### src/rtl/mux_sel_sequencer_pkg.sv
// mux_seq_pkg: shared types and constants for the mux select sequencer.
//   state_e   - sequencer FSM states
//   SEL_W_DEF - default select width
//   N_CH      - channel count implied by SEL_W_DEF
package mux_seq_pkg;

  typedef enum logic [1:0] {
    StIdle,
    StScan,
    StDone
  } state_e;

  localparam int unsigned SEL_W_DEF = 3;
  localparam int unsigned N_CH      = 2 ** SEL_W_DEF;

endpackage

### src/rtl/mux_sel_sequencer_if.sv
// mux_sel_sequencer_if: handshake and mux-drive bundle of the sequencer.
//   master modport - the word source, which also observes the sequencer outputs
//   slave modport  - the sequencer itself
// Signals: start_valid/start_ready/data_in/lsb_first handshake, abort,
//          data_q/sel to the 8:1 mux, bit_valid/frame_first/frame_last framing,
//          busy and done status.
interface mux_sel_sequencer_if
  import mux_seq_pkg::*;
#(
  parameter int unsigned SEL_W = SEL_W_DEF
);

  logic             start_valid;
  logic             start_ready;
  logic [7:0]       data_in;
  logic             lsb_first;
  logic             abort;
  logic [7:0]       data_q;
  logic [SEL_W-1:0] sel;
  logic             bit_valid;
  logic             frame_first;
  logic             frame_last;
  logic             busy;
  logic             done;

  modport master (
    output start_valid,
    output data_in,
    output lsb_first,
    output abort,
    input  start_ready,
    input  data_q,
    input  sel,
    input  bit_valid,
    input  frame_first,
    input  frame_last,
    input  busy,
    input  done
  );

  modport slave (
    input  start_valid,
    input  data_in,
    input  lsb_first,
    input  abort,
    output start_ready,
    output data_q,
    output sel,
    output bit_valid,
    output frame_first,
    output frame_last,
    output busy,
    output done
  );

endinterface

### src/rtl/mux_sel_sequencer_dwell_timer.sv
// dwell_timer: reloadable down-counter that marks the end of each dwell period.
//   clk, rst_n - clock and synchronous active-low reset
//   en         - count while high
//   clear      - synchronous reload to DWELL-1 (takes priority over en)
//   tick       - high on the terminal (zero) count while enabled
module dwell_timer #(
  parameter int unsigned DWELL = 4,
  parameter int unsigned CNT_W = 16
) (
  input  logic clk,
  input  logic rst_n,
  input  logic en,
  input  logic clear,
  output logic tick
);

  localparam logic [CNT_W-1:0] Reload = CNT_W'(DWELL - 1);

  logic [CNT_W-1:0] cnt_q;

  always_ff @(posedge clk) begin
    if (!rst_n) begin
      cnt_q <= '0;
    end else if (clear) begin
      cnt_q <= Reload;
    end else if (en) begin
      cnt_q <= (cnt_q == '0) ? Reload : cnt_q - CNT_W'(1);
    end
  end

  assign tick = en && (cnt_q == '0);

endmodule

### src/rtl/mux_sel_sequencer.sv
// mux_sel_sequencer: drives an 8:1 bit mux, presenting each bit of a latched
// word for DWELL clocks so the mux output becomes a framed serial stream.
//   clk, rst_n - clock and synchronous active-low reset
//   bus        - slave side of mux_sel_sequencer_if (handshake, abort,
//                data_q/sel to the mux, framing and status)
// All bus outputs are registered except start_ready and busy, which decode
// the state directly.
module mux_sel_sequencer
  import mux_seq_pkg::*;
#(
  parameter int unsigned SEL_W = SEL_W_DEF,
  parameter int unsigned DWELL = 4,
  parameter int unsigned CNT_W = 16
) (
  input  logic                 clk,
  input  logic                 rst_n,
  mux_sel_sequencer_if.slave   bus
);

  localparam int unsigned     NCh    = 2 ** SEL_W;
  localparam logic [SEL_W:0]  LastCh = (SEL_W + 1)'(NCh - 1);
  localparam logic [SEL_W-1:0] SelMax = SEL_W'(NCh - 1);

  if (DWELL == 0) begin : g_bad_dwell
    $fatal(1, "mux_sel_sequencer: DWELL must be at least 1");
  end
  if (longint'(DWELL) > (longint'(1) << CNT_W)) begin : g_bad_cnt_w
    $fatal(1, "mux_sel_sequencer: DWELL does not fit in CNT_W bits");
  end

  state_e           state_q;
  logic [7:0]       data_q;
  logic             lsb_q;
  logic [SEL_W:0]   ch_q;
  logic [SEL_W-1:0] sel_q;
  logic             bit_valid_q;
  logic             frame_first_q;
  logic             frame_last_q;
  logic             done_q;

  logic accept;
  logic tick;
  logic [SEL_W:0] ch_next;

  assign accept  = (state_q == StIdle) && bus.start_valid;
  assign ch_next = ch_q + (SEL_W + 1)'(1);

  dwell_timer #(
    .DWELL(DWELL),
    .CNT_W(CNT_W)
  ) u_dwell_timer (
    .clk  (clk),
    .rst_n(rst_n),
    .en   (state_q == StScan),
    .clear(accept),
    .tick (tick)
  );

  always_ff @(posedge clk) begin
    if (!rst_n) begin
      state_q       <= StIdle;
      data_q        <= '0;
      lsb_q         <= 1'b0;
      ch_q          <= '0;
      sel_q         <= '0;
      bit_valid_q   <= 1'b0;
      frame_first_q <= 1'b0;
      frame_last_q  <= 1'b0;
      done_q        <= 1'b0;
    end else begin
      unique case (state_q)
        StIdle: begin
          done_q <= 1'b0;
          if (bus.start_valid) begin
            data_q        <= bus.data_in;
            lsb_q         <= bus.lsb_first;
            sel_q         <= bus.lsb_first ? '0 : SelMax;
            ch_q          <= '0;
            bit_valid_q   <= 1'b1;
            frame_first_q <= 1'b1;
            frame_last_q  <= (LastCh == '0);
            state_q       <= StScan;
          end
        end
        StScan: begin
          if (bus.abort) begin
            // sel and data_q deliberately hold so the mux keeps its last bit
            bit_valid_q   <= 1'b0;
            frame_first_q <= 1'b0;
            frame_last_q  <= 1'b0;
            state_q       <= StIdle;
          end else if (tick) begin
            ch_q          <= ch_next;
            frame_first_q <= 1'b0;
            if (ch_q == LastCh) begin
              // final channel: sel stays on it through DONE
              bit_valid_q  <= 1'b0;
              frame_last_q <= 1'b0;
              done_q       <= 1'b1;
              state_q      <= StDone;
            end else begin
              sel_q        <= lsb_q ? sel_q + SEL_W'(1) : sel_q - SEL_W'(1);
              frame_last_q <= (ch_next == LastCh);
            end
          end
        end
        StDone: begin
          done_q  <= 1'b0;
          state_q <= StIdle;
        end
        default: begin
          state_q <= StIdle;
        end
      endcase
    end
  end

  assign bus.start_ready = (state_q == StIdle);
  assign bus.busy        = (state_q != StIdle);
  assign bus.data_q      = data_q;
  assign bus.sel         = sel_q;
  assign bus.bit_valid   = bit_valid_q;
  assign bus.frame_first = frame_first_q;
  assign bus.frame_last  = frame_last_q;
  assign bus.done        = done_q;

endmodule
### src/flat_wrapper.sv
// flat-port wrapper written by rule: the top's interface ports become plain ports
module mux_sel_sequencer_flat import mux_seq_pkg::*;
#(
  parameter int unsigned SEL_W = SEL_W_DEF,
  parameter int unsigned DWELL = 4,
  parameter int unsigned CNT_W = 16
)
  (clk, rst_n, bus_start_valid, bus_data_in, bus_lsb_first, bus_abort, bus_start_ready, bus_data_q, bus_sel, bus_bit_valid, bus_frame_first, bus_frame_last, bus_busy, bus_done);
  mux_sel_sequencer_if #(.SEL_W(SEL_W)) bus_i ();
  input  logic clk;
  input  logic rst_n;
  input wire logic [$bits(bus_i.start_valid)-1:0] bus_start_valid;
  input wire logic [$bits(bus_i.data_in)-1:0] bus_data_in;
  input wire logic [$bits(bus_i.lsb_first)-1:0] bus_lsb_first;
  input wire logic [$bits(bus_i.abort)-1:0] bus_abort;
  output wire logic [$bits(bus_i.start_ready)-1:0] bus_start_ready;
  output wire logic [$bits(bus_i.data_q)-1:0] bus_data_q;
  output wire logic [$bits(bus_i.sel)-1:0] bus_sel;
  output wire logic [$bits(bus_i.bit_valid)-1:0] bus_bit_valid;
  output wire logic [$bits(bus_i.frame_first)-1:0] bus_frame_first;
  output wire logic [$bits(bus_i.frame_last)-1:0] bus_frame_last;
  output wire logic [$bits(bus_i.busy)-1:0] bus_busy;
  output wire logic [$bits(bus_i.done)-1:0] bus_done;
  assign bus_i.start_valid = bus_start_valid;
  assign bus_i.data_in = bus_data_in;
  assign bus_i.lsb_first = bus_lsb_first;
  assign bus_i.abort = bus_abort;
  assign bus_start_ready = bus_i.start_ready;
  assign bus_data_q = bus_i.data_q;
  assign bus_sel = bus_i.sel;
  assign bus_bit_valid = bus_i.bit_valid;
  assign bus_frame_first = bus_i.frame_first;
  assign bus_frame_last = bus_i.frame_last;
  assign bus_busy = bus_i.busy;
  assign bus_done = bus_i.done;
  mux_sel_sequencer #(.SEL_W(SEL_W), .DWELL(DWELL), .CNT_W(CNT_W)) u_core (.clk(clk), .rst_n(rst_n), .bus(bus_i));
endmodule
### config.mk
export PLATFORM = asap7
export DESIGN_NAME = mux_sel_sequencer_flat
export DESIGN_NICKNAME = d
export VERILOG_FILES = /design/src/rtl/mux_sel_sequencer_pkg.sv /design/src/rtl/mux_sel_sequencer_if.sv /design/src/rtl/mux_sel_sequencer_dwell_timer.sv /design/src/rtl/mux_sel_sequencer.sv /design/src/flat_wrapper.sv
export SDC_FILE = /design/constraint.sdc
export NUM_CORES = 1
export LEC_CHECK = 0
export ABC_AREA = 1
export BUFFER_PORTS_ARGS = -buffer_cell BUFx2_ASAP7_75t_R
export CAP_MARGIN = 40
export CORE_ASPECT_RATIO = 0.75
export CORE_MARGIN = 0.5
export CORE_UTILIZATION = 35
export CORNER = BC
export CTS_BUF_LIST = BUFx8_ASAP7_75t_R
export DETAILED_ROUTE_END_ITERATION = 8
export GPL_ROUTABILITY_DRIVEN = 0
export PLACE_DENSITY = 0.62
export SYNTH_ARGS = -nofsm -noshare
export SYNTH_HDL_FRONTEND = slang
export SYNTH_SLANG_ARGS = --single-unit
### constraint.sdc
# times in ps, capacitances in fF
create_clock -name clk -period 157 [get_ports clk]
set_input_delay 7.85 -clock clk [delete_from_list [all_inputs] [get_ports clk]]
set_output_delay 7.85 -clock clk [all_outputs]
set_load 1 [all_outputs]
==> results.md, run 1 <==
* Fill count at 428
* Total Die Area at between 100 and 150 um^2
* DP Area at ~36 um^2
* Crit path kind: flip-flop to flip-flop
* Share of cells above drive strength 1 at between 50% and 60%
* Share of total power in the clock network at roughly 30%
* Vias in the first global route at 2,043
* Antenna Nets Post-Route at 0
* Synth-to-Final Area Change at 39.1%
* Post-DP HPWL at about 380 um
* Inst Count DP at roughly 350
* CTS sink cnt at 38
* Seq pwr share at roughly two fifths
* Worst VDD drop at ~7.4 mV
* Fin. Hold Viols at 0
* Max-Slew Margin vs Limit at a little under 90%
* PwrDens at roughly 25,000 nW/um^2
* Crit. End Element: flip-flop
* Sequential cell area at roughly 11 um^2
* Leak pwr at between 20 and 30 nW
* Worst min path class: primary input to flip-flop
* Drt pass-1 iters at 2
* Worst setup margin at -13.4 ps
* M4 wire len at between 20 and 30 um
* M2 wire length at between 200 and 250 um
* Gate power share at a little under a third
* Period minus WS final at 170 ps
* Root Buffer Master: BUFx8
* RSZ-0062 raised after global routing: yes
* Worst slew pin tran at around 41 ps
* Sequential-to-total area share from yosys stat at between 30% and 40%
* Switching pwr at roughly 0.00029 W
* Post-synthesis net count at 246
* CTS buffer count at 5
* Startpoint types: flip-flop
* Row cnt at 29
* Multi-input logic area at between 15 and 20 um^2
* Finished Core Util at approximately half
* Failing checks: negative setup slack
* Max-slew violation count at 0
* Vias after detailed routing at 2,143
* IO buf count at 29
* Status: complete, but fails checks
* Starting DRT DRC Count at 19
* Synth warn at 1
* Cell-internal power at roughly 0.00073 W
* WP data required at approximately 190 ps
* Fmax at around 6000 MHz
* H-tree levels at 2
* Worst R2R Start: u_core.u_dwell_timer.cnt_q[0]
* Sw Ratio at 28.2%
* Crit path from: u_core.u_dwell_timer.cnt_q[0]
* Synth Area per Inst at around 0.13 um^2
* Max Buffers Root-to-Sink at 2
* Clock-pin transition on the worst setup and hold timing paths at 11 ps
* Post-DR wirelength/cell at about 1.3 um
* Maxcap violations at 0
* Crit path arrival time at around 200 ps
* Fin crit share at 109%
* Diode count at 0
* Final WL at between 400 and 500 um
* CP max FO at 4
* HP Start: bus_lsb_first
* Initial Utilization at around 36%
* Later-pin clock latency in the skew report at between 30 and 40 ps
* Final nets at between 300 and 400
* Overall power at between 0.001 and 0.0015 W
* Grt ovf at 0
* Clock Skew at around 1.7 ps
* CTS tree: built
* Flops & latches, synth at 38
* Die W at 11.5 um
* Boundary pin count at 30
* Die Y at approximately 8.9 um
* Synth cell types at 25
* First-pass GRT wire length at 842 um
* Cells after synthesis at around 230
* Final non-filler cell total at approximately 390
* Final Cell Area at just over 40 um^2
* Post-Syn Area at approximately 29 um^2
* Vias per cell at 5.54
* # setup viols final at 23
* Total negative setup slack at -192 ps
* WL M3 at 226 um
* Core Region at 82.0 um^2
* Pin count of the biggest net entering global routing at 17
* Global Route Usage Sum at 6.35%
* DRC viols at 0
## sequential cells by signal, summed over array words and instances (netlist names)
signal                      count
u_core.bus.frame_last           1
u_core.bus.done                 1
u_core.lsb_q                    1
u_core.state_q                  2
u_core.bus.bit_valid            1
u_core.bus.data_q               8
u_core.u_dwell_timer.cnt_q     16
u_core.ch_q                     4
u_core.bus.frame_first          1
u_core.bus.sel                  3
## path summary, 6_finish.rpt
kind                                    endpoint  slack, ps  depth (start not counted)
hold reg to reg            u_core.bus.frame_last         41                          1
setup reg to reg  u_core.u_dwell_timer.cnt_q[14]        -13                          8
setup / recovery  u_core.u_dwell_timer.cnt_q[14]        -13                          8
hold / removal                      u_core.lsb_q        0.7                          3
## critical path, stage by stage (launching register included)
cell,delay [ps]
DFFHQNx1,43
NAND2x2,16
NOR2x2,14
BUFx3,18
NAND3x2,14
NOR3x1,21
NAND2x1,18
NAND2x1,10
OAI21x1,6
## placed cells by master (no fill, tap or decap), types with 5 or more instances in the layout
cell type and instances:
OA21x2 26, NAND2x2 8, BUFx2 45, NAND2x1 16
INVx2 5, NOR2x2 11, DFFHQNx1 38, NOR2x1 19
BUFx3 39, INVx1 39, BUFx6f 9, BUFx8 6
AND2x2 10, OAI21x1 11, AO21x1 12, AOI21x1 10
## logic make-up (layout without fill, tap and decap cells)
family	Yosys count	after routing	synth area share (%)
simple gates	76	76	26.5
compound gates	64	64	23.6
buf+inv	49	145	8.60
flops	38	38	38.0
xor+xnor	6	6	3.30
## area by class of cell
cell class | instances | share of cell area [%]
Clock buffer | 6 | 2.59
Clock inverter | 2 | 0.251
Inverter | 43 | 4.92
Multi-Input combinational cell | 146 | 40.4
Sequential cell | 38 | 27.3
Tap cell | 58 | 4.17
Timing Repair Buffer | 94 | 20.4
## layer usage
layer | up-vias | part of all wire [%] | global-route usage, %
M3 | 76 | 45 | 11.3
M5 | 0 | 4.0 | 2.81
M1 | 919 | - | -
M7 | - | 0 | 0
M2 | 1117 | 44 | 14.8
M4 | 31 | 5.4 | 2.08
M6 | 0 | 0 | 0
## power groups by stage
stage	Clock (W)	Sequential, W	Combinational, W
6_report	0.000302	0.000410	0.000305
5_1_grt	0.000319	0.000411	0.000317
4_1_cts	0.000308	0.000411	0.000275
3_5_place_dp	0	0.000421	0.000254
3_3_place_gp	0	0.000421	0.000253
2_1_floorplan	0	0.000424	0.000180
## synth_stat cells, drive strengths merged
cell	count	area share (%)
XNOR2	2	1.1
AND5	1	0.40
NAND3	2	1.1
AND3	5	1.5
AOI211	2	1.2
AND2	11	3.3
DFFHQN	38	38
AOI21	10	4.0
NOR3	2	1.1
AOI221	1	0.70
OA21	26	9.1
NOR2	30	10
BUF	6	1.8
INV	43	6.8
XOR2	4	2.2
NAND2	24	8.4
AO21	14	4.2
AND4	1	0.35
OAI21	11	4.4
## what timing repair did
action | in CTS | in global routing
hold buffers | 16 | 0
endpoints found under the hold margin | 9 | 0
setup endpoints to repair | 29 | 36
pin swaps | 5 | 12
gates cloned | 0 | 0
resized for setup | 7 | 18
setup buffers | 4 | 7
## per-stage QoR
stage | hold WS (ps) | worst slack [ps]
after floorplan | 13.4 | -22.1
after global placement | 25.0 | -17.5
after detailed placement | 25.0 | -17.7
after CTS | 0.403 | -12.4
after global routing | 0.581 | -19.7
final | 0.704 | -13.4
Power figures use the tool's default switching activity.
==> run 2, diff against run 1 <==
--- a/config.mk
+++ b/config.mk
@@ -5,7 +5,7 @@
 export SDC_FILE = /design/constraint.sdc
 export NUM_CORES = 1
 export LEC_CHECK = 0
-export ABC_AREA = 1
+export ABC_AREA = 0
 export BUFFER_PORTS_ARGS = -buffer_cell BUFx2_ASAP7_75t_R
 export CAP_MARGIN = 40
 export CORE_ASPECT_RATIO = 0.75
==> results.md, run 2 <==
* Status: complete, but fails checks
* Failing checks: negative setup slack
* Worst VDD drop at approximately 7.0 mV
* DP Area at approximately 34 um^2
* Reg with most FFs: u_core.u_dwell_timer.cnt_q
* Fmax at between 5000 and 6000 MHz
* Gate power share at about a quarter
* M4 wire len at approximately 41 um
* Maxcap violations at 0
* Later-pin clock latency in the skew report at about 36 ps
* Synth Flop Type: DFFHQNx1
* Synth top area cells: DFFHQNx1 41%, XNOR2x2 7.1%, OA211x2 5.6%
* Sw Ratio at 26.0%
* Final WL at between 500 and 600 um
* Boundary pin count at 30
* Worst Hold End: u_core.state_q[0]
* WL M3 at between 200 and 250 um
* Share of the synthesized area in the top cell type at about two fifths
* Crit. End Element: flip-flop
* Crit path arrival time at approximately 210 ps
* CP cell instances: AND4x2 -> NAND2x1 -> OR5x1 -> AND2x4 -> AO32x2
* RSZ-0062 raised after global routing: yes
* Synth Area per Inst at 0.134 um^2
* Synth warn at 1
* Post-synthesis net count at roughly 220
* CTS sink cnt at 38
* Max reg flops at 16
* R2R depth at 5
* Fin. Hold Viols at 0
* Cells after synthesis at roughly 200
* Synth-to-Final Area Change at 41.0%
* CP max FO at 5
* Share of cells above drive strength 1 at roughly 60%
* Starting DRT DRC Count at 45
* Synth top cells by count: 38 x DFFHQNx1, 25 x INVx1, 14 x AND2x2, 14 x AND3x1, 13 x OA211x2
* Post-DP HPWL at ~370 um
* Slowest cell on crit path: OR5x1
* Worst slew pin tran at 43.8 ps
* Vias in the first global route at a little under 2,000
* Startpoint types: flip-flop
* Largest family of logic cells by synthesized area: simple AND/OR/NAND/NOR gates
* Pin count of the biggest net entering global routing at 26
* Core Region at 76.3 um^2
* Flops & latches, synth at 38
* Die W at around 11 um
* Period minus WS final at 176 ps
* Dpl ws at -27.4 ps
* Most frequent cell after synthesis: DFFHQNx1
* Leak pwr at roughly 28 nW
* Most frequent cells in the layout: 41 x BUFx3, 40 x BUFx2, 37 x DFFHQNx1
* Max incr delay on CP at approximately 44 ps
* M2 wire length at 252 um
* Sequential-to-total area share from yosys stat at around 40%
* Post-Syn Area at roughly 27 um^2
* Worst min path class: primary input to flip-flop
* Grt ovf at 0
* WP data required at around 190 ps
* PwrDens at about 26,000 nW/um^2
* Fin crit share at 112%
* CTS tree: built
* Worst R2R Start: u_core.u_dwell_timer.cnt_q[2]
* Drt pass-1 iters at 3
* Vias after detailed routing at between 2,000 and 2,500
* IO buf count at 29
* Registers with the highest flip-flop counts: u_core.u_dwell_timer.cnt_q x16, u_core.bus.data_q x8, u_core.ch_q x4
* Simple-gate portion of the synthesized area at 28.6%
* Xor and xnor area share after synthesis at 7.10%
* Adder-cell share of the synthesized area at 0%
* Vias per cell at 5.94
* R2R setup slack at -19 ps
* Finished Core Util at between 50% and 60%
* Worst reg2reg endpoint: u_core.bus.sel[0]
* Min Hold Slack at 2.66 ps
* Synth async-reset ratio at 0%
* Hold path depth at 4
* Max-Slew Margin vs Limit at between 80% and 90%
* Global Route Usage Sum at under 10%
* First-pass GRT wire length at ~860 um
* Synth area leader: DFFHQNx1
* Worst setup margin at -18.7 ps
* Share of total power in the clock network at between 30% and 40%
* Crit path kind: flip-flop to flip-flop
* Final nets at approximately 300
* Post-DR wirelength/cell at 1.50 um
* Seq pwr share at between 40% and 50%
* Cell-internal power at 0.000727 W
* Synth cell types at 30
* H-tree levels at 2
* HP Start: rst_n
* Final Cell Area at about 38 um^2
* Max-slew violation count at 0
* CTS buffer count at 5
* Root Buffer Master: BUFx8
* Commonest non-fill, non-tap cell in the layout: BUFx3
* Overall power at ~0.00098 W
* Total Die Area at just under 100 um^2
* Clock-pin transition on the worst setup and hold timing paths at about 12 ps
* Antenna Nets Post-Route at 0
* Clock Skew at 1.67 ps
* Row cnt at 28
* Compound-Gate Fraction of Synth Area at about 17%
* Max Buffers Root-to-Sink at 2
* Initial Utilization at 35.5%
* Die Y at 8.62 um
* DRC viols at 0
* Diode count at 0
* # setup viols final at 22
* Switching pwr at between 0.0002 and 0.0003 W
run 2: final cells by class:
type	instances	area, um^2
clock buffers	6	1.05
clock inverters	2	0.146
fillers	367	38.2
inverters	26	1.17
multi-input cells	133	15.0
flip-flops and latches	38	11.1
well taps	56	1.63
repair buffers	92	8.11
run 2: stage by stage:
stage	setup TNS, ps	instances
after global placement	-497	323
final	-208	353
after CTS	-207	348
after global routing	-322	353
after detailed placement	-544	323
after floorplan	-340	202
run 2: cells by family (layout without fill, tap and decap cells):
kind of cell | after synthesis | count (layout)
XOR/XNOR | 12 | 12
AO/OA/AOI/OAI | 43 | 44
AND/OR/NAND/NOR | 77 | 77
buffers and inverters | 32 | 126
flip-flops | 38 | 38
run 2: what timing repair did:
item | 4_1_cts | 5_1_grt
setup buffers | 6 | 4
endpoints found under the hold margin | 10 | 0
setup endpoints to repair | 25 | 27
pin swaps | 24 | 10
cloned | 1 | 1
hold buffers | 10 | 0
resized for setup | 7 | 10
run 2: metal layers:
layer / track usage (%) / part of all wire [%] / up-vias
M2: 17.7 / 48 / 1111
M5: 1.65 / 2.1 / 0
M1: - / - / 877
M7: 0 / 0 / -
M6: 0 / 0 / 0
M4: 2.41 / 7.7 / 16
M3: 12.2 / 42 / 94
run 2: how the worst max path moves through the flow:
stage                                             start  slack (ps)                        endpoint  cells past startpoint
after floorplan           u_core.u_dwell_timer.cnt_q[4]         -28  u_core.u_dwell_timer.cnt_q[14]                      5
after global placement    u_core.u_dwell_timer.cnt_q[4]         -25  u_core.u_dwell_timer.cnt_q[14]                      5
after detailed placement  u_core.u_dwell_timer.cnt_q[4]         -27  u_core.u_dwell_timer.cnt_q[14]                      5
after CTS                 u_core.u_dwell_timer.cnt_q[0]         -19               u_core.bus.sel[0]                      5
after global routing      u_core.u_dwell_timer.cnt_q[2]         -24               u_core.bus.sel[0]                      5
final                     u_core.u_dwell_timer.cnt_q[2]         -19               u_core.bus.sel[0]                      5
run 2: power by group through the flow:
stage | sequential [W] | combinational, W | clock, W
2_1_floorplan | 0.000420 | 0.000159 | 0
3_3_place_gp | 0.000417 | 0.000230 | 0
3_5_place_dp | 0.000417 | 0.000231 | 0
4_1_cts | 0.000406 | 0.000251 | 0.000320
5_1_grt | 0.000407 | 0.000269 | 0.000332
6_report | 0.000406 | 0.000259 | 0.000317
run 2: worst max-delay path, delay by kind of cell (launching register included):
family,cells,cell delay (ps)
flops,1,40
simple gates,4,109
compound gates,1,23
==> run 3, diff against run 2 <==
--- a/config.mk
+++ b/config.mk
@@ -15,7 +15,7 @@
 export CTS_BUF_LIST = BUFx8_ASAP7_75t_R
 export DETAILED_ROUTE_END_ITERATION = 8
 export GPL_ROUTABILITY_DRIVEN = 0
-export PLACE_DENSITY = 0.62
+export PLACE_DENSITY = 0.57
 export SYNTH_ARGS = -nofsm -noshare
 export SYNTH_HDL_FRONTEND = slang
 export SYNTH_SLANG_ARGS = --single-unit
==> results.md, run 3 (synthesis gave the netlist of run 2 again) <==
* Vias after detailed routing at 2,087
* # setup viols final at 20
* Worst Hold End: u_core.bus.data_q[6]
* Clock-pin transition on the worst setup and hold timing paths at around 13 ps
* Starting DRT DRC Count at 39
* Period minus WS final at roughly 170 ps
* Die Y at 8.62 um
* Fill count at between 300 and 400
* Global Route Usage Sum at ~7%
* Synth-to-Final Area Change at 38.0%
* Vias in the first global route at 2,005
* H-tree levels at 2
* PwrDens at 25,400 nW/um^2
* CTS buffer count at 5
* Failing checks: negative setup slack
* Max incr delay on CP at around 43 ps
* Worst Path Buf+Inv at 0
* Vias per cell at approximately 6.0
* IO buf count at 29
* Worst setup margin at -17.2 ps
* Row cnt at 28
* Drt pass-1 iters at 4
* Worst R2R Start: u_core.u_dwell_timer.cnt_q[2]
* Crit. End Element: flip-flop
* Hold path depth at 3
* HP Start: bus_data_in[6]
* Fmax at 5740 MHz
* CP max FO at 5
* Total Die Area at 96.2 um^2
* WP data required at ~190 ps
* Status: complete, but fails checks
* Max-Slew Margin vs Limit at approximately 87%
* Worst slew pin tran at between 40 and 50 ps
* Worst VDD drop at slightly below 7 mV
* Pin count of the biggest net entering global routing at 26
* Fin crit share at 111%
* Worst min path class: primary input to flip-flop
* Crit path kind: flip-flop to flip-flop
* Crit path arrival time at between 200 and 250 ps
* Grt ovf at 0
* Overall power at approximately 0.00095 W
* Post-DR wirelength/cell at approximately 1.5 um
* Boundary pin count at 30
* Antenna Nets Post-Route at 0
* R2R depth at 5
* Die W at around 11 um
* Later-pin clock latency in the skew report at 36 ps
* Most frequent cells in the layout: 39 x BUFx2, 38 x BUFx3, 38 x DFFHQNx1
* CTS sink cnt at 38
* Largest delay share family, worst path: simple AND/OR/NAND/NOR gates
* Total negative setup slack at -197 ps
* Root Buffer Master: BUFx8
* Share of cells above drive strength 1 at between 50% and 60%
* DRC viols at 0
* CP cell instances: AND4x2 -> NAND2x1 -> OR5x1 -> AND2x4 -> AO32x2
* Post-DP HPWL at about 380 um
* Core Region at roughly 76 um^2
* RSZ-0062 raised after global routing: yes
* Maxcap violations at 0
* Worst reg2reg endpoint: u_core.bus.sel[0]
* CTS tree: built
* Commonest non-fill, non-tap cell in the layout: BUFx2
* Reg with most FFs: u_core.u_dwell_timer.cnt_q
* R2R setup slack at -17 ps
* Startpoint types: flip-flop
* Clock Skew at between 1.5 and 2 ps
* Diode count at 0
* Final nets at slightly above 300
* Fin. Hold Viols at 0
* Registers with the highest flip-flop counts: u_core.u_dwell_timer.cnt_q x16, u_core.bus.data_q x8, u_core.ch_q x4
* Initial Utilization at around 35%
* Max-slew violation count at 0
* Final WL at roughly 530 um
* Leak pwr at approximately 27 nW
* Slowest cell on crit path: OR5x1
* First-pass GRT wire length at a little under 900 um
* Max reg flops at 16
* Max Buffers Root-to-Sink at 2
==> run 3: area by class of cell <==
class                           instances  area (um^2)  share of cell area (%)
Timing Repair Buffer                   86         7.48                    20.0
Clock inverter                          3        0.190                   0.507
Sequential cell                        38         11.1                    29.6
Tap cell                               56         1.63                    4.37
Inverter                               26         1.17                    3.12
Clock buffer                            5        0.875                    2.34
Multi-Input combinational cell        133         15.0                    40.0
==> run 3: how the worst max path moves through the flow <==
stage                                             start                        endpoint  slack, ps  cells past startpoint
after floorplan           u_core.u_dwell_timer.cnt_q[4]  u_core.u_dwell_timer.cnt_q[14]        -28                      5
after global placement    u_core.u_dwell_timer.cnt_q[8]               u_core.bus.sel[0]        -23                      5
after detailed placement  u_core.u_dwell_timer.cnt_q[8]               u_core.bus.sel[0]        -25                      5
after CTS                 u_core.u_dwell_timer.cnt_q[0]               u_core.bus.sel[0]        -17                      5
after global routing      u_core.u_dwell_timer.cnt_q[0]                  u_core.ch_q[2]        -22                      5
final                     u_core.u_dwell_timer.cnt_q[2]               u_core.bus.sel[0]        -17                      5
==> run 3: per-layer routing <==
layer / share of wire, % / routed length, um / track usage, % / up-vias
M1: - / - / - / 865
M2: 47 / 249 / 18.5 / 1099
M3: 42 / 222 / 12.2 / 95
M4: 6.7 / 35 / 2.07 / 28
M5: 3.4 / 18 / 2.13 / 0
M6: 0 / 0 / 0 / 0
M7: 0 / 0 / 0 / -
==> run 3: what timing repair did <==
item,in CTS,in global routing
setup buffers,4,1
hold buffers,10,0
hold endpoints to repair,10,0
resized for setup,8,3
setup endpoints to repair,25,27
pin swaps,15,7
gates cloned,1,0
==> run 3: worst register-to-register path, stage by stage, from the launching register on <==
cell,delay [ps]
DFFHQNx1,39
AND4x2,35
NAND2x1,11
OR5x1,44
AND2x4,20
AO32x2,23
==> run 3: per-stage QoR <==
stage	hold WS (ps)	setup slack (ps)	util (%)	cells	cell area, um^2
finish	2.70	-17.2	49.0	347	37.4
global route	2.42	-21.6	49.0	347	37.4
CTS	1.98	-17.3	48.7	347	37.2
detailed placement	28.7	-24.6	45.1	324	34.4
global placement	29.3	-23.0	45.1	324	34.4
floorplan	11.0	-28.2	-	202	27.2
==> run 3: where the power goes <==
part | leakage (nW) | internal [W] | total, W | switching, W
Combinational | 20.4 | 0.000151 | 0.000256 | 0.000105
Sequential | 6.18 | 0.000393 | 0.000405 | 0.0000126
Clock | 0.875 | 0.000152 | 0.000289 | 0.000137
